This design was run with modified .lib files in place of the original ASAP7 PDK's. Gate delays, capacitances and power were changed (see the excerpt below), so these are not the results of the original ASAP7. The PDK's .lef, .gds and wire RC files are unchanged.

==> config.mk <==
export PLATFORM = asap7
export DESIGN_NAME = uart_tx
export DESIGN_NICKNAME = d
export VERILOG_FILES = /design/src/rtl/uart_pkg.sv /design/src/rtl/uart_baud_tick.sv /design/src/rtl/uart_tx.sv
export SDC_FILE = /design/constraint.sdc
export NUM_CORES = 1
export LEC_CHECK = 0
export ABC_AREA = 0
export BUFFER_PORTS_ARGS = -buffer_cell BUFx2_ASAP7_75t_R
export CAP_MARGIN = 20
export CORE_MARGIN = 2.5
export CORE_UTILIZATION = 50
export CORNER = TC
export DETAILED_ROUTE_END_ITERATION = 6
export HOLD_SLACK_MARGIN = 3.0
export PLACE_DENSITY = 0.82
export SLEW_MARGIN = 30
export SYNTH_ARGS = -nofsm -noshare
export SYNTH_HDL_FRONTEND = slang
export SYNTH_SLANG_ARGS = --single-unit
export TC_NLDM_LIB_FILES = /design/modified/asap7sc7p5t_AO_RVT_TT_nldm_211120.lib /design/modified/asap7sc7p5t_INVBUF_RVT_TT_nldm_220122.lib /design/modified/asap7sc7p5t_OA_RVT_TT_nldm_211120.lib /design/modified/asap7sc7p5t_SIMPLE_RVT_TT_nldm_211120.lib /design/modified/asap7sc7p5t_SEQ_RVT_TT_nldm_220123.lib
export TNS_END_PERCENT = 10
==> constraint.sdc <==
# times in ps, capacitances in fF
create_clock -name clk -period 530 [get_ports clk]
set_input_delay 106 -clock clk [delete_from_list [all_inputs] [get_ports clk]]
set_output_delay 106 -clock clk [all_outputs]
set_load 5 [all_outputs]
==> src/rtl/uart_pkg.sv <==
// uart_pkg: shared constants and state encoding for the UART transmitter.
//   UART_N_DEF             default data bits per frame
//   UART_CLKS_PER_BIT_DEF  default clk cycles per bit (100 MHz / 115200 baud)
//   uart_state_e           FSM encoding; ST_PARITY exists only with UART_TX_PARITY_EN
package uart_pkg;

  localparam int UART_N_DEF            = 8;
  localparam int UART_CLKS_PER_BIT_DEF = 868;

  typedef enum logic [2:0] {
    ST_IDLE   = 3'd0,
    ST_START  = 3'd1,
    ST_DATA   = 3'd2,
`ifdef UART_TX_PARITY_EN
    ST_PARITY = 3'd4,
`endif
    ST_STOP   = 3'd3
  } uart_state_e;

endpackage

==> src/rtl/uart_baud_tick.sv <==
// uart_baud_tick: bit-period timer for the UART transmitter.
//   clk    system clock, rising edge
//   reset  asynchronous, active-low
//   clear  force the counter to 0 (frame accept)
//   run    count while a frame is in flight
//   tick   high on the last cycle of each bit period; counter wraps to 0 with it
module uart_baud_tick
  import uart_pkg::*;
#(
  parameter int CLKS_PER_BIT = UART_CLKS_PER_BIT_DEF
) (
  input  logic clk,
  input  logic reset,
  input  logic clear,
  input  logic run,
  output logic tick
);

  localparam int CW = $clog2(CLKS_PER_BIT);
  localparam logic [CW-1:0] LAST = CW'(CLKS_PER_BIT - 1);

  logic [CW-1:0] cnt_q, cnt_d;

  always_comb begin
    tick  = run && (cnt_q == LAST);
    cnt_d = cnt_q;
    if (clear || tick) cnt_d = '0;
    else if (run)      cnt_d = cnt_q + 1'b1;
  end

  always_ff @(posedge clk or negedge reset) begin
    if (!reset) cnt_q <= '0;
    else        cnt_q <= cnt_d;
  end

endmodule

==> src/rtl/uart_tx.sv <==
// uart_tx: 8N1-style serial transmitter (start, N data bits LSB first, stop).
//   clk     system clock, rising edge
//   reset   asynchronous, active-low
//   enable  upstream request; a byte is taken on an edge with enable=1 in IDLE
//   bus     N-bit data, latched at accept and ignored afterwards
//   busy    registered, high from accept edge to the end of the stop bit
//   tx      registered serial line, idle high
//   done    registered one-cycle pulse when the stop bit completes
// Optional feature: define UART_TX_PARITY_EN to insert an even-parity bit
// between the last data bit and the stop bit.
module uart_tx
  import uart_pkg::*;
#(
  parameter int N            = UART_N_DEF,
  parameter int CLKS_PER_BIT = UART_CLKS_PER_BIT_DEF
) (
  input  logic         clk,
  input  logic         reset,
  input  logic         enable,
  input  logic [N-1:0] bus,
  output logic         busy,
  output logic         tx,
  output logic         done
);

  localparam int BW = (N > 1) ? $clog2(N) : 1;
  localparam logic [BW-1:0] LAST_BIT = BW'(N - 1);

  uart_state_e   state_q, state_d;
  logic [N-1:0]  shift_q, shift_d;
  logic [BW-1:0] bit_cnt_q, bit_cnt_d;
  logic          tx_q, tx_d;
  logic          busy_q, busy_d;
  logic          done_q, done_d;
`ifdef UART_TX_PARITY_EN
  // Parity is taken at accept because the shift register is consumed by DATA.
  logic          par_q, par_d;
`endif

  logic accept, run, tick;

  assign accept = (state_q == ST_IDLE) && enable;
  assign run    = (state_q != ST_IDLE);

  uart_baud_tick #(.CLKS_PER_BIT(CLKS_PER_BIT)) u_baud (
    .clk   (clk),
    .reset (reset),
    .clear (accept),
    .run   (run),
    .tick  (tick)
  );

  always_comb begin
    state_d   = state_q;
    shift_d   = shift_q;
    bit_cnt_d = bit_cnt_q;
    tx_d      = tx_q;
    busy_d    = busy_q;
    done_d    = 1'b0;
`ifdef UART_TX_PARITY_EN
    par_d     = par_q;
`endif
    case (state_q)
      ST_IDLE: begin
        if (enable) begin
          state_d   = ST_START;
          shift_d   = bus;
          bit_cnt_d = '0;
          tx_d      = 1'b0;
          busy_d    = 1'b1;
`ifdef UART_TX_PARITY_EN
          par_d     = ^bus;
`endif
        end
      end
      ST_START: begin
        if (tick) begin
          state_d = ST_DATA;
          tx_d    = shift_q[0];
        end
      end
      ST_DATA: begin
        if (tick) begin
          if (bit_cnt_q == LAST_BIT) begin
`ifdef UART_TX_PARITY_EN
            state_d = ST_PARITY;
            tx_d    = par_q;
`else
            state_d = ST_STOP;
            tx_d    = 1'b1;
`endif
          end else begin
            bit_cnt_d = bit_cnt_q + 1'b1;
            shift_d   = shift_q >> 1;
            tx_d      = shift_d[0];
          end
        end
      end
`ifdef UART_TX_PARITY_EN
      ST_PARITY: begin
        if (tick) begin
          state_d = ST_STOP;
          tx_d    = 1'b1;
        end
      end
`endif
      ST_STOP: begin
        if (tick) begin
          state_d = ST_IDLE;
          tx_d    = 1'b1;
          busy_d  = 1'b0;
          done_d  = 1'b1;
        end
      end
      default: begin
        state_d = ST_IDLE;
        tx_d    = 1'b1;
        busy_d  = 1'b0;
      end
    endcase
  end

  always_ff @(posedge clk or negedge reset) begin
    if (!reset) begin
      state_q   <= ST_IDLE;
      shift_q   <= '0;
      bit_cnt_q <= '0;
      tx_q      <= 1'b1;
      busy_q    <= 1'b0;
      done_q    <= 1'b0;
`ifdef UART_TX_PARITY_EN
      par_q     <= 1'b0;
`endif
    end else begin
      state_q   <= state_d;
      shift_q   <= shift_d;
      bit_cnt_q <= bit_cnt_d;
      tx_q      <= tx_d;
      busy_q    <= busy_d;
      done_q    <= done_d;
`ifdef UART_TX_PARITY_EN
      par_q     <= par_d;
`endif
    end
  end

  assign busy = busy_q;
  assign tx   = tx_q;
  assign done = done_q;

endmodule

==> asap7_excerpts/config.mk <==
# From asap7/config.mk (excerpt)
# A value set with ?= is a default, which the design's own settings replace.
export DONT_USE_CELLS          = *x1p*_ASAP7* *xp*_ASAP7*
export DONT_USE_CELLS          += SDF* ICG*
export MIN_ROUTING_LAYER       ?= M2
export MIN_CLK_ROUTING_LAYER   ?= M4
export MAX_ROUTING_LAYER       ?= M7
==> asap7_excerpts/tech.lef <==
# From asap7/lef/asap7_tech_1x_201209.lef (excerpt)
LAYER M2
  TYPE ROUTING ;
  DIRECTION HORIZONTAL ;
  WIDTH 0.018 ;
  PITCH 0.045 0.036 ;
END M2
LAYER M3
  TYPE ROUTING ;
  DIRECTION VERTICAL ;
  PITCH 0.036 ;
  WIDTH 0.018 ;
END M3
LAYER M4
  TYPE ROUTING ;
  DIRECTION HORIZONTAL ;
  PITCH 0.048 ;
  WIDTH 0.024 ;
END M4
LAYER M5
  TYPE ROUTING ;
  DIRECTION VERTICAL ;
  PITCH 0.048 ;
  WIDTH 0.024 ;
END M5
LAYER M6
  TYPE ROUTING ;
  DIRECTION HORIZONTAL ;
  PITCH 0.064 ;
  WIDTH 0.032 ;
END M6
LAYER M7
  TYPE ROUTING ;
  DIRECTION VERTICAL ;
  PITCH 0.064 ;
  WIDTH 0.032 ;
  TYPE ROUTING ;
  DIRECTION VERTICAL ;
END M7
# From asap7/lef/asap7sc7p5t_28_R_1x_220121a.lef (excerpt)
SITE asap7sc7p5t
  CLASS CORE ;
  SIZE 0.054 BY 0.270 ;
END asap7sc7p5t
==> asap7_excerpts/setRC.tcl <==
# From asap7/setRC.tcl (excerpt)
# Resistance in kohm and capacitance in fF, per um of wire. Final timing uses extracted values instead.
set_layer_rc -layer M2 -resistance 4.62311E-02 -capacitance 1.84542E-01
set_layer_rc -layer M3 -resistance 3.63251E-02 -capacitance 1.53955E-01
set_layer_rc -layer M4 -resistance 2.03083E-02 -capacitance 1.89434E-01
set_layer_rc -layer M5 -resistance 1.93005E-02 -capacitance 1.71593E-01
set_layer_rc -layer M6 -resistance 1.18619E-02 -capacitance 1.76146E-01
set_layer_rc -layer M7 -resistance 1.25311E-02 -capacitance 1.47030E-01
set_wire_rc -signal -resistance 3.23151E-02 -capacitance 1.73323E-01
set_wire_rc -clock -resistance 5.13971E-02 -capacitance 1.44549E-01
==> asap7_excerpts/modified/cells.lib <==
/* modified .lib: these are not the original PDK's values */
/* Excerpt of the modified library that the flow read. It holds, for a selection of cell families,
   the type with the most total area after synthesis of run 1. It also covers part of the worst
   setup path after layout of run 1. Delay tables are given for some arcs of that path, cut to the
   rows and columns near its slews and loads. Of an arc's conditions, only those that set its delay
   on the path are kept. Further tables are examples, with their first few index points only. All
   files have the units and conditions of the first. Everything else is left out. */
/* /design/modified/asap7sc7p5t_AO_RVT_TT_nldm_211120.lib (modified) */
library (asap7sc7p5t_AO_RVT_TT_nldm_211120) {
  delay_model : table_lookup;
  capacitive_load_unit (1,ff);
  leakage_power_unit : "1pW";
  time_unit : "1ps";
  voltage_unit : "1V";
  nom_voltage : 0.7;
  lu_table_template (delay_template_7x7_x1) {
    variable_1 : input_net_transition;
    variable_2 : total_output_net_capacitance;
  }
  cell (AO32x1_ASAP7_75t_R) {
    area : 0.11664;
    pin (Y) {
      direction : output;
      function : "(A1 * A2 * A3) + (B1 * B2)";
      timing () {
        related_pin : "A3";
        timing_sense : positive_unate;
        timing_type : combinational;
        when : "(A1 * A2 * B1 * !B2)";
        cell_fall (delay_template_7x7_x1) {
          index_1 ("10, 20, 40");
          index_2 ("5.76, 11.52");
          values ( \
            "53.5668, 73.7478", \
            "56.4172, 76.6184", \
            "61.9017, 82.1075" \
          );
        }
      }
      timing () {
        related_pin : "B1";
        timing_sense : positive_unate;
        timing_type : combinational;
        when : "(A1 * A2 * !A3 * B2)";
        cell_rise (delay_template_7x7_x1) {
          index_1 ("40, 80, 160");
          index_2 ("0.72, 1.44, 2.88");
          values ( \
            "35.0615, 39.3028, 46.4261", \
            "43.1917, 47.5827, 54.9049", \
            "54.2056, 58.9399, 66.502" \
          );
        }
      }
    }
    pin (A1) {
      direction : input;
      capacitance : 0.477279;
      rise_capacitance : 0.473585;
      fall_capacitance : 0.477279;
    }
    pin (A2) {
      direction : input;
      capacitance : 0.396028;
      rise_capacitance : 0.396028;
      fall_capacitance : 0.392523;
    }
    pin (A3) {
      direction : input;
      capacitance : 0.442061;
      rise_capacitance : 0.442061;
      fall_capacitance : 0.437998;
    }
    pin (B1) {
      direction : input;
      capacitance : 0.420898;
      rise_capacitance : 0.420898;
      fall_capacitance : 0.420885;
    }
    pin (B2) {
      direction : input;
      capacitance : 0.381076;
      rise_capacitance : 0.381076;
      fall_capacitance : 0.3757;
    }
  }
  cell (AOI21x1_ASAP7_75t_R) {
    area : 0.11664;
    leakage_power () {
      value : 177.743;
    }
    pin (Y) {
      direction : output;
      function : "(!A1 * !B) + (!A2 * !B)";
    }
    pin (A1) {
      direction : input;
      capacitance : 1.05689;
      rise_capacitance : 1.04389;
      fall_capacitance : 1.05689;
    }
    pin (A2) {
      direction : input;
      capacitance : 0.915125;
      rise_capacitance : 0.915125;
      fall_capacitance : 0.914342;
    }
    pin (B) {
      direction : input;
      capacitance : 1.07765;
      rise_capacitance : 1.07765;
      fall_capacitance : 1.07578;
    }
  }
}
/* /design/modified/asap7sc7p5t_INVBUF_RVT_TT_nldm_220122.lib (modified) */
library (asap7sc7p5t_INVBUF_RVT_TT_nldm_211120) {
  lu_table_template (delay_template_7x7_x1) {
    variable_1 : input_net_transition;
    variable_2 : total_output_net_capacitance;
  }
  cell (BUFx6f_ASAP7_75t_R) {
    area : 0.1458;
    leakage_power () {
      value : 499.312;
    }
    pin (Y) {
      direction : output;
      function : "A";
      timing () {
        related_pin : "A";
        timing_sense : positive_unate;
        timing_type : combinational;
        cell_rise (delay_template_7x7_x1) {
          index_1 ("5, 10, 20");
          index_2 ("2.88, 5.76");
          values ( \
            "22.3271, 26.0078", \
            "24.9582, 28.6313", \
            "29.9828, 33.6409" \
          );
        }
      }
    }
    pin (A) {
      direction : input;
      capacitance : 1.14273;
      rise_capacitance : 1.14161;
      fall_capacitance : 1.14273;
    }
  }
  cell (INVx1_ASAP7_75t_R) {
    area : 0.04374;
    leakage_power () {
      value : 118.688;
    }
    pin (Y) {
      direction : output;
      function : "!A";
    }
    pin (A) {
      direction : input;
      capacitance : 0.545537;
      rise_capacitance : 0.545537;
      fall_capacitance : 0.545289;
    }
  }
  cell (INVx3_ASAP7_75t_R) {
    area : 0.0729;
    pin (Y) {
      direction : output;
      function : "!A";
      timing () {
        related_pin : "A";
        timing_sense : negative_unate;
        timing_type : combinational;
        cell_fall (delay_template_7x7_x1) {
          index_1 ("40, 80, 160");
          index_2 ("2.88, 5.76");
          values ( \
            "15.3934, 21.1895", \
            "20.2723, 28.3348", \
            "26.4236, 37.5588" \
          );
        }
      }
    }
    pin (A) {
      direction : input;
      capacitance : 1.55484;
      rise_capacitance : 1.55385;
      fall_capacitance : 1.55484;
    }
  }
}
/* /design/modified/asap7sc7p5t_OA_RVT_TT_nldm_211120.lib (modified) */
library (asap7sc7p5t_OA_RVT_TT_nldm_211120) {
  lu_table_template (delay_template_7x7_x1) {
    variable_1 : input_net_transition;
    variable_2 : total_output_net_capacitance;
  }
  cell (OA211x2_ASAP7_75t_R) {
    area : 0.11664;
    leakage_power () {
      value : 194.889;
    }
    pin (Y) {
      direction : output;
      function : "(A1 * B * C) + (A2 * B * C)";
      timing () {
        related_pin : "A1";
        timing_sense : positive_unate;
        timing_type : combinational;
        cell_rise (delay_template_7x7_x1) {
          index_1 ("5, 10");
          index_2 ("1.44, 2.88, 5.76");
          values ( \
            "23.9653, 27.7792, 34.147", \
            "25.2488, 29.0676, 35.4278" \
          );
        }
      }
    }
    pin (A1) {
      direction : input;
      capacitance : 0.414878;
      rise_capacitance : 0.410655;
      fall_capacitance : 0.414878;
    }
    pin (A2) {
      direction : input;
      capacitance : 0.439372;
      rise_capacitance : 0.439153;
      fall_capacitance : 0.439372;
    }
    pin (B) {
      direction : input;
      capacitance : 0.33474;
      rise_capacitance : 0.33474;
      fall_capacitance : 0.329417;
    }
    pin (C) {
      direction : input;
      capacitance : 0.343786;
      rise_capacitance : 0.343786;
      fall_capacitance : 0.336478;
    }
  }
}
/* /design/modified/asap7sc7p5t_SIMPLE_RVT_TT_nldm_211120.lib (modified) */
library (asap7sc7p5t_SIMPLE_RVT_TT_nldm_211120) {
  lu_table_template (delay_template_7x7_x1) {
    variable_1 : input_net_transition;
    variable_2 : total_output_net_capacitance;
  }
  power_lut_template (power_template_7x7_x1) {
    variable_1 : input_transition_time;
    variable_2 : total_output_net_capacitance;
  }
  cell (AND2x2_ASAP7_75t_R) {
    area : 0.08748;
    pin (Y) {
      direction : output;
      function : "(A * B)";
      timing () {
        related_pin : "A";
        timing_sense : positive_unate;
        timing_type : combinational;
        cell_fall (delay_template_7x7_x1) {
          index_1 ("10, 20, 40");
          index_2 ("1.44, 2.88, 5.76");
          values ( \
            "29.9805, 34.4361, 41.6694", \
            "35.079, 39.3735, 46.6557", \
            "44.2431, 48.6611, 56.015" \
          );
        }
      }
    }
    pin (A) {
      direction : input;
      capacitance : 0.45916;
      rise_capacitance : 0.45916;
      fall_capacitance : 0.446598;
    }
    pin (B) {
      direction : input;
      capacitance : 0.500006;
      rise_capacitance : 0.499724;
      fall_capacitance : 0.500006;
    }
  }
  cell (AND4x2_ASAP7_75t_R) {
    area : 0.11664;
    leakage_power () {
      value : 213.5;
    }
    pin (Y) {
      direction : output;
      function : "(A * B * C * D)";
    }
    pin (A) {
      direction : input;
      capacitance : 0.564397;
      rise_capacitance : 0.563477;
      fall_capacitance : 0.564397;
    }
    pin (B) {
      direction : input;
      capacitance : 0.523597;
      rise_capacitance : 0.523597;
      fall_capacitance : 0.513211;
    }
    pin (C) {
      direction : input;
      capacitance : 0.521249;
      rise_capacitance : 0.521249;
      fall_capacitance : 0.509612;
    }
    pin (D) {
      direction : input;
      capacitance : 0.537525;
      rise_capacitance : 0.537525;
      fall_capacitance : 0.525472;
    }
  }
  cell (NAND2x1_ASAP7_75t_R) {
    area : 0.08748;
    leakage_power () {
      value : 197.981;
    }
    pin (Y) {
      direction : output;
      function : "(!A) + (!B)";
      internal_power () {
        related_pin : "B";
        rise_power (power_template_7x7_x1) {
          index_1 ("5, 10, 20");
          index_2 ("0.72, 1.44");
          values ( \
            "0.162872, 0.169351", \
            "0.156464, 0.16154", \
            "0.150126, 0.153988" \
          );
        }
      }
    }
    pin (A) {
      direction : input;
      capacitance : 0.990183;
      rise_capacitance : 0.990183;
      fall_capacitance : 0.953971;
    }
    pin (B) {
      direction : input;
      capacitance : 0.990331;
      rise_capacitance : 0.988843;
      fall_capacitance : 0.990331;
    }
  }
  cell (NAND2x2_ASAP7_75t_R) {
    area : 0.1458;
    pin (Y) {
      direction : output;
      function : "(!A) + (!B)";
      timing () {
        related_pin : "B";
        timing_sense : negative_unate;
        timing_type : combinational;
        cell_rise (delay_template_7x7_x1) {
          index_1 ("20, 40, 80, 160");
          index_2 ("2.88, 5.76, 11.52");
          values ( \
            "24.1946, 32.606, 49.1178", \
            "32.3844, 43.0174, 60.0769", \
            "44.1839, 58.5006, 80.084", \
            "60.8385, 80.4052, 110.717" \
          );
        }
      }
    }
    pin (A) {
      direction : input;
      capacitance : 1.92205;
      rise_capacitance : 1.92205;
      fall_capacitance : 1.84754;
    }
    pin (B) {
      direction : input;
      capacitance : 2.03952;
      rise_capacitance : 2.03814;
      fall_capacitance : 2.03952;
    }
  }
  cell (NOR2x1_ASAP7_75t_R) {
    area : 0.08748;
    leakage_power () {
      value : 152.637;
    }
    pin (Y) {
      direction : output;
      function : "(!A * !B)";
      timing () {
        related_pin : "A";
        timing_sense : negative_unate;
        timing_type : combinational;
        cell_rise (delay_template_7x7_x1) {
          index_1 ("5, 10");
          index_2 ("0.72, 1.44");
          values ( \
            "8.73638, 11.3774", \
            "10.1517, 12.8136" \
          );
        }
      }
    }
    pin (A) {
      direction : input;
      capacitance : 0.961306;
      rise_capacitance : 0.925193;
      fall_capacitance : 0.961306;
    }
    pin (B) {
      direction : input;
      capacitance : 0.976493;
      rise_capacitance : 0.976493;
      fall_capacitance : 0.974122;
    }
  }
  cell (OR3x1_ASAP7_75t_R) {
    area : 0.08748;
    leakage_power () {
      value : 164.973;
    }
    pin (Y) {
      direction : output;
      function : "(A) + (B) + (C)";
      timing () {
        related_pin : "A";
        timing_sense : positive_unate;
        timing_type : combinational;
        cell_rise (delay_template_7x7_x1) {
          index_1 ("5, 10");
          index_2 ("0.72, 1.44, 2.88");
          values ( \
            "13.9699, 17.1832, 23.2897", \
            "15.7294, 18.9366, 25.0528" \
          );
        }
      }
      internal_power () {
        related_pin : "C";
        rise_power (power_template_7x7_x1) {
          index_1 ("5, 10, 20");
          index_2 ("0.72, 1.44");
          values ( \
            "0.0965984, 0.10064", \
            "0.0930368, 0.0970033", \
            "0.0893297, 0.0924312" \
          );
        }
      }
    }
    pin (A) {
      direction : input;
      capacitance : 0.425886;
      rise_capacitance : 0.425886;
      fall_capacitance : 0.424377;
    }
    pin (B) {
      direction : input;
      capacitance : 0.398205;
      rise_capacitance : 0.390055;
      fall_capacitance : 0.398205;
    }
    pin (C) {
      direction : input;
      capacitance : 0.398411;
      rise_capacitance : 0.389501;
      fall_capacitance : 0.398411;
    }
  }
  cell (TIEHIx1_ASAP7_75t_R) {
    area : 0.04374;
    leakage_power () {
      value : 1.43801;
    }
    pin (H) {
      direction : output;
      function : "1";
    }
  }
  cell (XNOR2x2_ASAP7_75t_R) {
    area : 0.16038;
    leakage_power () {
      value : 432.863;
    }
    pin (Y) {
      direction : output;
      function : "(A * B) + (!A * !B)";
      timing () {
        related_pin : "A";
        timing_sense : positive_unate;
        timing_type : combinational;
        when : "B";
        cell_rise (delay_template_7x7_x1) {
          index_1 ("5, 10, 20");
          index_2 ("1.44, 2.88");
          values ( \
            "20.3331, 23.7646", \
            "21.4052, 24.8363", \
            "23.4927, 26.9123" \
          );
        }
      }
    }
    pin (A) {
      direction : input;
      capacitance : 0.836483;
      rise_capacitance : 0.832818;
      fall_capacitance : 0.836483;
    }
    pin (B) {
      direction : input;
      capacitance : 0.808699;
      rise_capacitance : 0.808699;
      fall_capacitance : 0.718762;
    }
  }
}
/* /design/modified/asap7sc7p5t_SEQ_RVT_TT_nldm_220123.lib (modified) */
library (asap7sc7p5t_SEQ_RVT_TT_nldm_220123) {
  lu_table_template (delay_template_7x7) {
    variable_1 : input_net_transition;
    variable_2 : total_output_net_capacitance;
  }
  power_lut_template (passive_power_template_7x1) {
    variable_1 : input_transition_time;
  }
  cell (DFFASRHQNx1_ASAP7_75t_R) {
    area : 0.37908;
    leakage_power () {
      value : 418.405;
    }
    pin (QN) {
      direction : output;
      function : "IQN";
      timing () {
        related_pin : "CLK";
        timing_sense : non_unate;
        timing_type : rising_edge;
        cell_rise (delay_template_7x7) {
          index_1 ("40, 80");
          index_2 ("5.76, 11.52, 23.04, 46.08");
          values ( \
            "82.5931, 104.926, 147.25, 231", \
            "89.8633, 112.212, 154.508, 238.424" \
          );
        }
      }
    }
    pin (CLK) {
      direction : input;
      capacitance : 0.361061;
      rise_capacitance : 0.361061;
      fall_capacitance : 0.359655;
      internal_power () {
        when : "(!D * !RESETN * !SETN * !QN)";
        rise_power (passive_power_template_7x1) {
          index_1 ("5, 10");
          values ( \
            "0.173559, 0.17167" \
          );
        }
      }
    }
    pin (D) {
      direction : input;
      capacitance : 0.43811;
      rise_capacitance : 0.43811;
      fall_capacitance : 0.435829;
    }
    pin (RESETN) {
      direction : input;
      capacitance : 0.577036;
      rise_capacitance : 0.577036;
      fall_capacitance : 0.575113;
    }
    pin (SETN) {
      direction : input;
      capacitance : 0.841971;
      rise_capacitance : 0.840247;
      fall_capacitance : 0.841971;
    }
    ff (IQN,IQNN) {
      clear : "!SETN";
      clocked_on : "CLK";
      next_state : "!D";
      preset : "!RESETN";
    }
  }
}
(results with the modified .lib)
After elaboration in Yosys (flattened, before gate mapping). Index checks and enable logic that the tools add are counted. W data, S select, Z words.

Register bits: 27. Word-level logic and storage cells: 60. Bits of input ports: 11.

Bitwise operators: 1. Reduce and logical (&&, ||, !) cells: 12. Multiplexer cells: 27. Add/sub/neg operators: 2. Equal/unequal tests: 11.

Operators by type and width (count): $mux W3 (8); $mux W8 (3); $mux W10 (2); $pmux W8 S2 (1); $ne A2 B2 Y1 const B (6); $pmux W3 S4 (1); $add A10 B1 Y10 const B (1); $eq A10 B10 Y1 const B (1); $mux W1 (9); $reduce_and A4 Y1 (2); $eq A3 B2 Y1 const B (2); $pmux W3 S2 (1); $reduce_and A5 Y1 (1); $pmux W1 S4 (1); $reduce_bool A2 Y1 (2); $add A3 B1 Y3 const B (1); $eq A3 B1 Y1 const B (1); $eq A3 B3 Y1 const B (1); $logic_not A3 Y1 (1); $pmux W1 S3 (1); $reduce_and A3 Y1 (1); $reduce_bool A3 Y1 (1); $logic_and A1 B1 Y1 (2); $reduce_or A2 Y1 (1); 2 further kinds (2).

Logic depth before layout (Yosys ltp). Gate-level depths: netlist of run 1.

Depth in word-level cells: 4. Gate-level depth with buffers: 8. Gate-level depth less buffers: 5.

Cells and area by module. From an unflattened synthesis of run 1, not the netlist that was laid out.

Cells, all modules: 137. Area total of the unflattened synthesis: 21.185 µm².

Modules (own cells, without submodules): uart_tx (cells each 89, area each 13.151 µm², sequential area each 6.065 µm², times used 1); uart_baud_tick (cells each 48, area each 8.034 µm², sequential area each 3.791 µm², times used 1).

Worst setup path before layout of run 1. Ideal clock, no wire load.

Path kind: reg-to-reg. From: register u_baud.cnt_q[0]. To: register bit_cnt_q[2]. Slack: 232.2 ps. Path buffers: 2. Cell stages (with the launch flop): 8. Data arrival time: 272.4 ps. Period minus slack after synthesis: 297.8 ps. Path through: DFFASRHQNx1 > NOR2x1 > AND4x2 > AO32x1 > BUFx6f > NAND2x2 > BUFx12f > OAI22x1.

Word-level cells in the longest chain between the ends: 4.

Ends and longest elaborated chain: start, declared (RTL line uart_baud_tick.sv:22) `logic [CW-1:0] cnt_q, cnt_d;`; start signal, assigned (RTL line uart_baud_tick.sv:33) `else cnt_q <= cnt_d;`; $eq A10 B10 Y1 (RTL line uart_baud_tick.sv:25) `tick = run && (cnt_q == LAST);`; $logic_and A1 B1 Y1 (RTL line uart_baud_tick.sv:25); $ne A2 B2 Y1 (no source line); $reduce_and A4 Y1 (no source line); end signal, assigned (RTL line uart_tx.sv:137) `bit_cnt_q <= bit_cnt_d;`; end, declared (RTL line uart_tx.sv:31) `logic [BW-1:0] bit_cnt_q, bit_cnt_d;`.

Every way passes these cells. A chain may end at the register's enable or synchronous reset.

Worst setup path in the final report of run 1.
From: register state_q[1]. To: register shift_q[7].

Word-level cells in the longest chain between the ends: 4. Elaborated cells on any way between the ends: 10.

Ends and longest elaborated chain: start, declared (RTL line uart_tx.sv:29) `uart_state_e state_q, state_d;`; start signal, assigned (RTL line uart_tx.sv:135) `state_q <= state_d;`; $reduce_bool A3 Y1 (RTL line uart_tx.sv:43) `assign run = (state_q != ST_IDLE);`; $logic_and A1 B1 Y1 (RTL line uart_baud_tick.sv:25); $ne A2 B2 Y1 (no source line); $reduce_and A4 Y1 (no source line); end signal, assigned (RTL line uart_tx.sv:136) `shift_q <= shift_d;`; end, declared (RTL line uart_tx.sv:30) `logic [N-1:0] shift_q, shift_d;`.

Several ways; a longest one is shown, not always the timed one.

Use of the excerpt's cells after synthesis of run 1.
Instances and area: DFFASRHQNx1 (count 26, total area 9.856 µm²); NAND2x1 (count 14, total area 1.225 µm²); OR3x1 (count 13, total area 1.137 µm²); AND4x2 (count 9, total area 1.050 µm²); AOI21x1 (count 8, total area 0.933 µm²); INVx1 (count 16, total area 0.700 µm²); XNOR2x2 (count 3, total area 0.481 µm²); AND2x2 (count 5, total area 0.437 µm²); NOR2x1 (count 5, total area 0.437 µm²); AO32x1 (count 3, total area 0.350 µm²); OA211x2 (count 3, total area 0.350 µm²); BUFx6f (count 2, total area 0.292 µm²); NAND2x2 (count 1, total area 0.146 µm²); INVx3 (count 1, total area 0.073 µm²); TIEHIx1 (count 1, total area 0.044 µm²); types not in the excerpt (15) (count 38, total area 3.922 µm²); all cells (count 148, total area 21.433 µm²).

Slew, load and delay along the final worst setup path of run 1. Loads are pin plus wire capacitance. Wire resistance can move a delay away from a plain table lookup.

Path kind: reg-to-reg. Clock arrival at the launching flip-flop: 73.0 ps.

Arc by arc: DFFASRHQNx1 (pins CLK -> QN, edge in and out rise -> rise, wire delay to the input 0.0 ps, slew at the input 52.7 ps, fanout 18, output load 11.79 fF, arc delay 106.6 ps); INVx3 (pins A -> Y, edge in and out rise -> fall, wire delay to the input 2.9 ps, slew at the input 110.0 ps, fanout 5, output load 3.81 fF, arc delay 25.4 ps); AND2x2 (pins A -> Y, edge in and out fall -> fall, wire delay to the input 0.3 ps, slew at the input 31.8 ps, fanout 1, output load 0.50 fF, arc delay 37.6 ps); AO32x1 (pins A3 -> Y, edge in and out fall -> fall, wire delay to the input 0.0 ps, slew at the input 10.4 ps, fanout 9, output load 7.03 fF, arc delay 57.8 ps); NAND2x2 (pins B -> Y, edge in and out fall -> rise, wire delay to the input 0.5 ps, slew at the input 59.6 ps, fanout 11, output load 10.37 fF, arc delay 65.3 ps); AO32x1 (pins B1 -> Y, edge in and out rise -> rise, wire delay to the input 1.6 ps, slew at the input 110.0 ps, fanout 1, output load 0.49 fF, arc delay 45.9 ps).

Data arrival time: 417.1 ps. Data required time: 592.1 ps. Slack: 175.0 ps.

(results with the modified .lib)
==> flow_summary_export.csv, run 1 <==
group,metric,value,unit
status,status,"finished clean",
power,ir_worst_vdd,1.129,mV
synth,syn_inst,148,
floorplan,die_w,11.55,um
drt,vias,1447,
floorplan,die_y,11.55,um
grt,grt_pass1_vias,1330,
critical_path,worstSetupPathType,"flop to flop",
timing,max_slew_margin,51.71,%
finish,drive_above_1_share,26.52,%
power,pwr-share-seq,52.9,%
drt,drtIter0Drc,35,
clocking,clk_pin_slew_worst_paths,53,ps
floorplan,die-area,133.3,um2
critical_path,end_kind,"flop",
finish,syn2layout_area_growth,12.17,%
clocking,cts_tree,"built",
critical_path,cp.required,592,ps
finish,layout.nets,194,
worst_hold_path,hold_class,"flop to flop",
timing,final_max_slew_viol_count,0,
power,p_int,60.73,uW
floorplan,coreArea,40.24,um2
critical_path,cpMaxStageDelayCell,"DFFASRHQNx1",
power,cellLeakagePower,24.07,nW
power,powerDensity,4168,nW/um2
synth,yosysUniqueCellTypes,30,
critical_path,crit_fanout,18,
grt,grt_overflow_total,0,
timing,layout_min_cycle_time,355.0,ps
placement,gp_congestion,0.4844,
finish,n_antenna_cell,0,
clocking,clock-sinks,26,
drt,routed_via_density,6.374,
critical_path,critPathBufInv,1,
critical_path,startpoint_type,"flop",
drt,post_drt_wl_per_cell,1.577,um
floorplan,rows,23,
synth,syn_area_per_cell,0.1448,um2
critical_path,crit_family,"flip-flops",
clocking,postCtsResizedCells,0,
timing,grt_setup_unrepaired,"no",
drt,drt_pass1_iterations,2,
synth,yosysWarnings,1,
finish,nFillCells,210,
finish,final_util,59.75,%
synth,ys_ff_latch,26,
drt,drc,0,
clocking,root_buffer,"BUFx2",
clocking,cts_max_path_buffers,2,
timing,setup-violations-final,0,
placement,hpwl,275.1,um
critical_path,cp.arrival,417,ps
power,power_frac_comb,29.9,%
timing,fmax,2817,MHz
timing,worstMarginPinSlew,154.5,ps
timing,fin_skew,6.038,ps
clocking,clock_latency,74,ps
floorplan,initial_core_util,53.26,%
critical_path,critPathMaxStageDelay,107,ps
power,power_switching,39.44,uW
job,cap_violations,0,
clocking,cts_max_level,1,
timing,fin_crit_sh,66.98,%
power,power_frac_clock,17.2,%
critical_path,path_cells,"INVx3 -> AND2x2 -> AO32x1 -> NAND2x2 -> AO32x1",
timing,finalSetupTns,0,ps
clocking,cts_setup_buffers,0,
grt,track_usage,3.236,%
timing,hold_violations,0,
floorplan,num_io_pins,14,
critical_path,crit_path_frequent_cell,"AO32x1",
grt,grt_pass1_wl,589,um
synth,ys_seq_area_share,45.99,%
drt,wirelength,358,um
power,switching_share,39.37,%
clocking,cts_buffers,3,
placement,port_buffers,13,
grt,grt_max_degree,27,
drt,ant_nets,0,
clocking,ctsHoldBuffers,0,
synth,netlist_area,21.43,um2
power by group through the flow:
stage	combinational [mW]	clock, mW	sequential (mW)
detailed placement	0.0297	0	0.0541
global placement	0.0290	0	0.0535
global route	0.0314	0.0194	0.0541
CTS	0.0299	0.0176	0.0528
finish	0.0300	0.0172	0.0530
floorplan	0.0267	0	0.0521
sequential cells by signal (all words and copies together) (netlist names):
name,flops
done,1
state_q,2
shift_q,8
bit_cnt_q,3
busy,1
tx,1
u_baud.cnt_q,10
routing by layer:
layer / share of wire [%] / routed length [um] / global-route usage [%] / up-vias
M1: - / - / - / 551
M4: 11 / 39 / 1.685 / 9
M6: 0 / 0 / 0 / 0
M5: 2.2 / 8 / 1.056 / 0
M3: 50 / 180 / 6.240 / 71
M2: 36 / 129 / 6.802 / 816
M7: 0 / 0 / 0 / -
kinds of logic (layout without fill, tap and decap cells):
group                  Yosys count  in the layout  synth area share (%)
AND/OR/NAND/NOR                 66             66                 28.98
AO/OA/AOI/OAI                   27             27                 14.35
flip-flops                      26             26                 45.99
buffers and inverters           25             33                 8.231
XOR/XNOR                         3              3                 2.245
other                            1             26                0.2041
cell usage after synthesis, drive strengths merged:
library cell	number	area share [%]
OAI21	2	1.1
OR5	1	0.61
INV	17	3.6
DFFASRHQN	26	46
AND2	5	2.0
NOR2	5	2.0
AND3	9	3.7
OR3	13	5.3
AND4	10	5.4
OAI22	2	1.4
AO221	1	0.75
AO32	3	1.6
AOI21	8	4.4
OA21	3	1.4
NAND2	15	6.4
AO21	5	2.1
BUF	8	4.6
XNOR2	3	2.2
TIEHI	1	0.20
OR2	4	1.6
OA211	3	1.6
OR4	4	1.9
cells in the final DEF (no fill, tap or decap):
master,instances
DFFASRHQNx1,26
AND4x1,1
AOI21x1,8
XNOR2x2,3
OA211x2,3
AND4x2,9
OAI22x1,2
OAI21x1,2
AO221x2,1
OR2x2,4
AO21x1,4
OR3x1,13
NAND2x2,1
AND2x2,5
OR4x1,4
OA21x2,3
NOR2x1,5
AO32x1,3
NAND2x1,14
INVx1,16
AND3x1,9
OR5x2,1
TIEHIx1,26
AO21x2,1
BUFx2,16
INVx3,1
area by class of cell:
| type | count | area (um2) | share of cell area (%) |
|---|---|---|---|
| flip-flops and latches | 26 | 9.856 | 40.99 |
| multi-input cells | 96 | 9.769 | 40.63 |
| well taps | 46 | 1.341 | 5.579 |
| tie cells | 26 | 1.137 | 4.730 |
| repair buffers | 13 | 0.9477 | 3.942 |
| inverters | 17 | 0.7727 | 3.214 |
| clock buffers | 3 | 0.2187 | 0.9096 |
stage by stage:
step | power [mW] | std cells | hold WS [ps] | setup slack [ps] | instance area, um2
floorplan | 0.07878 | 173 | 50.57 | 232.2 | 22.53
global placement | 0.08252 | 224 | 52.27 | 187.8 | 23.82
detailed placement | 0.08382 | 224 | 52.67 | 182.1 | 23.82
CTS | 0.1004 | 227 | 51.11 | 180.0 | 24.04
global route | 0.1049 | 227 | 52.02 | 166.6 | 24.04
finish | 0.1002 | 227 | 50.96 | 175.0 | 24.04
worst register-to-register path, stage by stage (launching register included):
cell and delay [ps]:
DFFASRHQNx1 107, INVx3 28, AND2x2 38, AO32x1 58, NAND2x2 66, AO32x1 47
worst paths after layout:
path                                         from                     endpoint  slack (ps)  cells after the start
hold / removal                     tx$_DFFE_PN1P_               tx$_DFFE_PN1P_          51                      1
setup / recovery           state_q[1]$_DFFE_PN0P_       shift_q[7]$_DFFE_PN0P_         175                      5
max in group asynchronous                   reset               tx$_DFFE_PN1P_         411                      1
min in group asynchronous                   reset  u_baud.cnt_q[3]$_DFFE_PN0P_          61                      1
setup reg to reg           state_q[1]$_DFFE_PN0P_       shift_q[7]$_DFFE_PN0P_         175                      5
hold reg to reg                    tx$_DFFE_PN1P_               tx$_DFFE_PN1P_          51                      1
Power figures use the tool's default switching activity.
==> run 2: changes to the inputs <==
--- a/config.mk
+++ b/config.mk
@@ -13,7 +13,7 @@
 export CORNER = TC
 export DETAILED_ROUTE_END_ITERATION = 6
 export HOLD_SLACK_MARGIN = 3.0
-export PLACE_DENSITY = 0.82
+export PLACE_DENSITY = 0.85
 export SLEW_MARGIN = 30
 export SYNTH_ARGS = -nofsm -noshare
 export SYNTH_HDL_FRONTEND = slang
==> constraint.sdc (replaced) <==
# times in ps, capacitances in fF
create_clock -name clk -period 310 [get_ports clk]
set_input_delay 62 -clock clk [delete_from_list [all_inputs] [get_ports clk]]
set_output_delay 62 -clock clk [all_outputs]
set_load 5 [all_outputs]
(results with the modified .lib)
==> flow_summary_export.csv, run 2 (synthesis gave the netlist of run 1 again) <==
group,metric,value,unit
floorplan,rows,23,
timing,fin_crit_sh,97.37,%
critical_path,worstSetupPathType,"flop to flop",
timing,worstMarginPinSlew,140.1,ps
drt,drc,0,
floorplan,die-area,133.3,um2
placement,gp_congestion,0.4988,
placement,place_ws,9.155,ps
grt,grt_pass1_wl,641,um
finish,layout.nets,207,
status,status,"finished clean",
worst_hold_path,hold_class,"primary input to async pin",
clocking,root_buffer,"BUFx2",
drt,routed_via_density,6.129,
timing,max_slew_margin,56.20,%
clocking,cts_max_path_buffers,2,
floorplan,num_io_pins,14,
grt,track_usage,3.535,%
floorplan,initial_core_util,53.26,%
floorplan,die_y,11.55,um
power,powerDensity,7127,nW/um2
finish,syn2layout_area_growth,18.03,%
timing,grt_setup_unrepaired,"no",
power,ir_worst_vdd,1.785,mV
clocking,cts_max_level,1,
timing,final_max_slew_viol_count,0,
timing,finalSetupTns,0,ps
timing,fin_ws,8.146,ps
clocking,clock_latency,75,ps
placement,port_buffers,13,
critical_path,cp.required,373,ps
finish,reg_top3,"u_baud.cnt_q: 10 flops, shift_q: 8 flops, bit_cnt_q: 3 flops",
finish,seq_area,9.856,um2
timing,layout_min_cycle_time,301.9,ps
finish,largest_reg_flops,10,
clocking,clk_pin_slew_worst_paths,56,ps
drt,wl_m3,200,um
timing,hold_violations,0,
critical_path,crit_fanout,7,
drt,wl_m2,127,um
placement,hpwl,301.6,um
floorplan,coreArea,40.24,um2
finish,n_antenna_cell,0,
clocking,clock-sinks,26,
drt,wirelength,383,um
finish,final_cell_mix,"DFFASRHQNx1 (26), TIEHIx1 (26), INVx1 (16), BUFx2 (16)",
finish,largest_register,"u_baud.cnt_q",
placement,place_area,24.76,um2
critical_path,end_kind,"flop",
timing,setup-violations-final,0,
clocking,cts_tree,"built",
critical_path,cp.arrival,365,ps
finish,nFillCells,228,
finish,final_cells,240,
power,cellLeakagePower,26.87,nW
drt,wl_m4,39,um
grt,grt_max_degree,27,
placement,dp.cells,234,
clocking,ctsHoldBuffers,0,
drt,vias,1471,
drt,drtIter0Drc,44,
timing,fin_skew,7.203,ps
finish,multi_input_area,9.827,um2
drt,post_drt_wl_per_cell,1.596,um
floorplan,die_w,11.55,um
finish,final_area,25.30,um2
critical_path,path_cells,"BUFx3 -> OR4x1 -> AO21x1 -> OR3x1 -> XNOR2x2 -> AND2x2",
grt,grt_pass1_vias,1451,
drt,ant_nets,0,
critical_path,critPathMaxStageDelay,68,ps
timing,fmax,3313,MHz
clocking,cts_buffers,3,
drt,drt_pass1_iterations,4,
critical_path,cpMaxStageDelayCell,"DFFASRHQNx1",
finish,drive_above_1_share,31.96,%
job,cap_violations,0,
critical_path,startpoint_type,"flop",
grt,grt_overflow_total,0,
run 2: cell types whose count changed in the layout (fill, tap and decap cells not counted), sizes merged:
| cell | delta |
|---|---|
| BUF | +13 |
run 2: timing repair:
item / 4_1_cts / 5_1_grt
endpoints found under the setup margin: 0 / 10
hold endpoints to repair: 0 / 0
resized for setup: 0 / 1
setup buffers: 0 / 3
run 2: power by group:
part           total [mW]  switching [mW]  internal (mW)
Sequential         0.0841          0.0144         0.0697
Clock              0.0302          0.0242        0.00601
Combinational      0.0660          0.0319         0.0340
run 2: cell type report:
type	count	area share [%]
Tie cell	26	4.496
Multi-Input combinational cell	96	38.85
Timing Repair Buffer	26	8.473
Clock buffer	3	0.8646
Sequential cell	26	38.96
Inverter	17	3.055
Tap cell	46	5.303
run 2: worst paths after layout:
| check | from | endpoint | slack [ps] | cells past startpoint |
|---|---|---|---|---|
| worst max-delay path | u_baud.cnt_q[0]$_DFFE_PN0P_ | u_baud.cnt_q[9]$_DFFE_PN0P_ | 8 | 6 |
| worst min-delay path | reset | bit_cnt_q[1]$_DFFE_PN0P_ | 12 | 1 |
| worst max register to register | u_baud.cnt_q[0]$_DFFE_PN0P_ | u_baud.cnt_q[9]$_DFFE_PN0P_ | 8 | 6 |
| worst min register to register | tx$_DFFE_PN1P_ | tx$_DFFE_PN1P_ | 51 | 1 |
| max in group asynchronous | reset | tx$_DFFE_PN1P_ | 234 | 1 |
| min in group clk | bus[7] | shift_q[7]$_DFFE_PN0P_ | 13 | 2 |
run 2: per-layer routing:
metal | track usage (%) | vias up | share of wire, %
M7 | 0 | - | 0
M6 | 0 | 0 | 0
M5 | 1.297 | 0 | 3.9
M4 | 1.862 | 11 | 10
M3 | 7.385 | 67 | 52
M2 | 6.637 | 816 | 33
M1 | - | 577 | -
run 2: critical path, delay by kind of cell (launching register included):
kind	cells	cell delay, ps
XOR/XNOR	1	28
AND/OR/NAND/NOR	3	110
AO/OA/AOI/OAI	1	41
flip-flops	1	68
buffers and inverters	1	43
run 2: through the flow:
| step | power (mW) | hold slack [ps] | util [%] |
|---|---|---|---|
| CTS | 0.1794 | 13.34 | 62.07 |
| global route | 0.1886 | 8.771 | 62.86 |
| finish | 0.1803 | 12.12 | 62.86 |
| detailed placement | 0.1511 | 52.88 | 61.52 |
| floorplan | 0.1347 | 37.47 | - |
| global placement | 0.1488 | 52.46 | 61.52 |
==> run 3: changes to the inputs <==
--- a/config.mk
+++ b/config.mk
@@ -13,8 +13,7 @@
 export CORNER = TC
 export DETAILED_ROUTE_END_ITERATION = 6
 export HOLD_SLACK_MARGIN = 3.0
-export PLACE_DENSITY = 0.85
-export SLEW_MARGIN = 30
+export PLACE_DENSITY = 0.82
 export SYNTH_ARGS = -nofsm -noshare
 export SYNTH_HDL_FRONTEND = slang
 export SYNTH_SLANG_ARGS = --single-unit
==> constraint.sdc (replaced) <==
# times in ps, capacitances in fF
create_clock -name clk -period 360 [get_ports clk]
set_input_delay 72 -clock clk [delete_from_list [all_inputs] [get_ports clk]]
set_output_delay 72 -clock clk [all_outputs]
set_load 5 [all_outputs]
(results with the modified .lib)
==> flow_summary_export.csv, run 3 (synthesis gave the netlist of run 1 again) <==
group,metric,value,unit
status,status,"finished clean",
floorplan,coreArea,40.24,um2
grt,grt_pass1_vias,1333,
power,ir_worst_vdd,1.745,mV
timing,layout_min_cycle_time,340.7,ps
critical_path,cpMaxStageDelayCell,"DFFASRHQNx1",
clocking,ctsHoldBuffers,0,
critical_path,ff2ff_path_depth,4,
drt,post_drt_wl_per_cell,1.596,um
finish,final_util,60.36,%
clocking,clock_latency,76,ps
finish,n_antenna_cell,0,
clocking,cts_tree,"built",
timing,setup-violations-final,0,
critical_path,reg2reg_slack,19,ps
critical_path,end_kind,"flop",
grt,grt_pass1_wl,597,um
critical_path,startpoint_type,"flop",
timing,final_max_slew_viol_count,0,
finish,layout.nets,196,
floorplan,die_w,11.55,um
finish,nFillCells,202,
finish,drive_above_1_share,27.72,%
floorplan,rows,23,
drt,wl_m4,39,um
timing,grt_setup_unrepaired,"no",
drt,wl_m2,130,um
critical_path,cp.arrival,401,ps
clocking,cts_max_level,1,
grt,track_usage,3.272,%
clocking,clock-sinks,26,
clocking,cts_setup_buffers,0,
finish,largest_reg_flops,10,
clocking,root_buffer,"BUFx2",
timing,fmax,2935,MHz
critical_path,critPathMaxStageDelay,88,ps
timing,hold_violations,0,
finish,largest_register,"u_baud.cnt_q",
critical_path,crit_fanout,12,
grt,grt_overflow_total,0,
floorplan,num_io_pins,14,
finish,final_cell_mix,"DFFASRHQNx1 (26), TIEHIx1 (26), INVx1 (16), BUFx2 (16), NAND2x1 (14)",
power,powerDensity,6190,nW/um2
job,cap_violations,0,
finish,reg_top3,"u_baud.cnt_q: 10 flops, shift_q: 8 flops, bit_cnt_q: 3 flops",
clocking,clk_pin_slew_worst_paths,59,ps
drt,wirelength,367,um
floorplan,initial_core_util,53.26,%
timing,finalSetupTns,0,ps
drt,wl_m3,185,um
clocking,cts_max_path_buffers,2,
timing,fin_crit_sh,94.65,%
floorplan,die-area,133.3,um2
floorplan,die_y,11.55,um
placement,gp_congestion,0.4835,
drt,drc,0,
power,p_total,150.4,uW
drt,ant_nets,0,
clocking,cts_buffers,3,
worst_hold_path,hold_class,"primary input to flop",
finish,final_area,24.29,um2
drt,drt_pass1_iterations,3,
critical_path,crit_path_frequent_cell,"AO32x1",
critical_path,path_cells,"BUFx3 -> AO32x1 -> NAND2x2 -> AO32x1",
timing,whs,20.72,ps
timing,fin_skew,6.897,ps
critical_path,worstSetupPathType,"flop to flop",
clocking,postCtsResizedCells,0,
drt,vias,1436,
drt,drtIter0Drc,49,
worst_hold_path,hold_path_end,"shift_q[7]$_DFFE_PN0P_",
critical_path,r2r-start,"state_q[1]$_DFFE_PN0P_",
timing,worstMarginPinSlew,140.6,ps
power,cellLeakagePower,24.75,nW
worst_hold_path,min_from,"bus[7]",
placement,hpwl,285,um
finish,syn2layout_area_growth,13.33,%
placement,place_area,24.00,um2
grt,grt_max_degree,27,
drt,routed_via_density,6.243,
critical_path,cp.required,420,ps
timing,max_slew_margin,56.05,%
placement,port_buffers,13,
critical_path,reg2reg_to,"shift_q[7]$_DFFE_PN0P_",
worst_hold_path,hold_depth,2,
-- run 3: cell count changes in the layout (fill, tap and decap cells not counted), sizes merged --
cell  change
BUF      -11
INV       +1
-- run 3: cell type report --
class	count	area (um2)	share of cell area, %
clock inverters	1	0.07290	0.3001
multi-input cells	96	9.769	40.22
tie cells	26	1.137	4.682
repair buffers	15	1.123	4.622
clock buffers	3	0.2187	0.9004
flip-flops and latches	26	9.856	40.58
well taps	46	1.341	5.522
inverters	17	0.7727	3.181
-- run 3: metal layers --
metal	GRT usage (%)	up-vias	share of wire (%)
M1	-	556	-
M3	6.801	90	50
M5	0.9653	0	3.0
M2	6.545	776	35
M6	0	0	0
M4	1.537	14	11
M7	0	-	0
-- run 3: through the flow --
step	std cells	worst slack, ps
after floorplan	173	62.24
after global placement	226	38.57
after detailed placement	226	30.16
after CTS	230	21.73
after global routing	230	9.262
final	230	19.27
-- run 3: power by group --
| group | switching (mW) | total, mW | internal, mW | leakage, nW |
|---|---|---|---|---|
| logic | 0.0199 | 0.0442 | 0.0242 | 17.7 |
| registers | 0.0177 | 0.0778 | 0.0600 | 6.60 |
| clock network | 0.0225 | 0.0284 | 0.00596 | 0.428 |
| total | 0.0601 | 0.150 | 0.0902 | 24.7 |
-- run 3: how the worst max path moves through the flow --
| stage | startpoint | to | slack (ps) | depth (start not counted) |
|---|---|---|---|---|
| after CTS | state_q[1]$_DFFE_PN0P_ | shift_q[7]$_DFFE_PN0P_ | 22 | 4 |
| final | state_q[1]$_DFFE_PN0P_ | shift_q[7]$_DFFE_PN0P_ | 19 | 4 |
| after global routing | state_q[1]$_DFFE_PN0P_ | shift_q[7]$_DFFE_PN0P_ | 9 | 4 |
| after floorplan | u_baud.cnt_q[0]$_DFFE_PN0P_ | bit_cnt_q[2]$_DFFE_PN0P_ | 62 | 7 |
| after global placement | state_q[1]$_DFFE_PN0P_ | shift_q[7]$_DFFE_PN0P_ | 39 | 4 |
| after detailed placement | state_q[1]$_DFFE_PN0P_ | shift_q[7]$_DFFE_PN0P_ | 30 | 4 |
-- run 3: worst max-delay path, delay by kind of cell, from the launching register on --
kind | cells | cell delay [ps]
compound gates | 2 | 109
flops | 1 | 88
simple gates | 1 | 67
buf+inv | 1 | 59
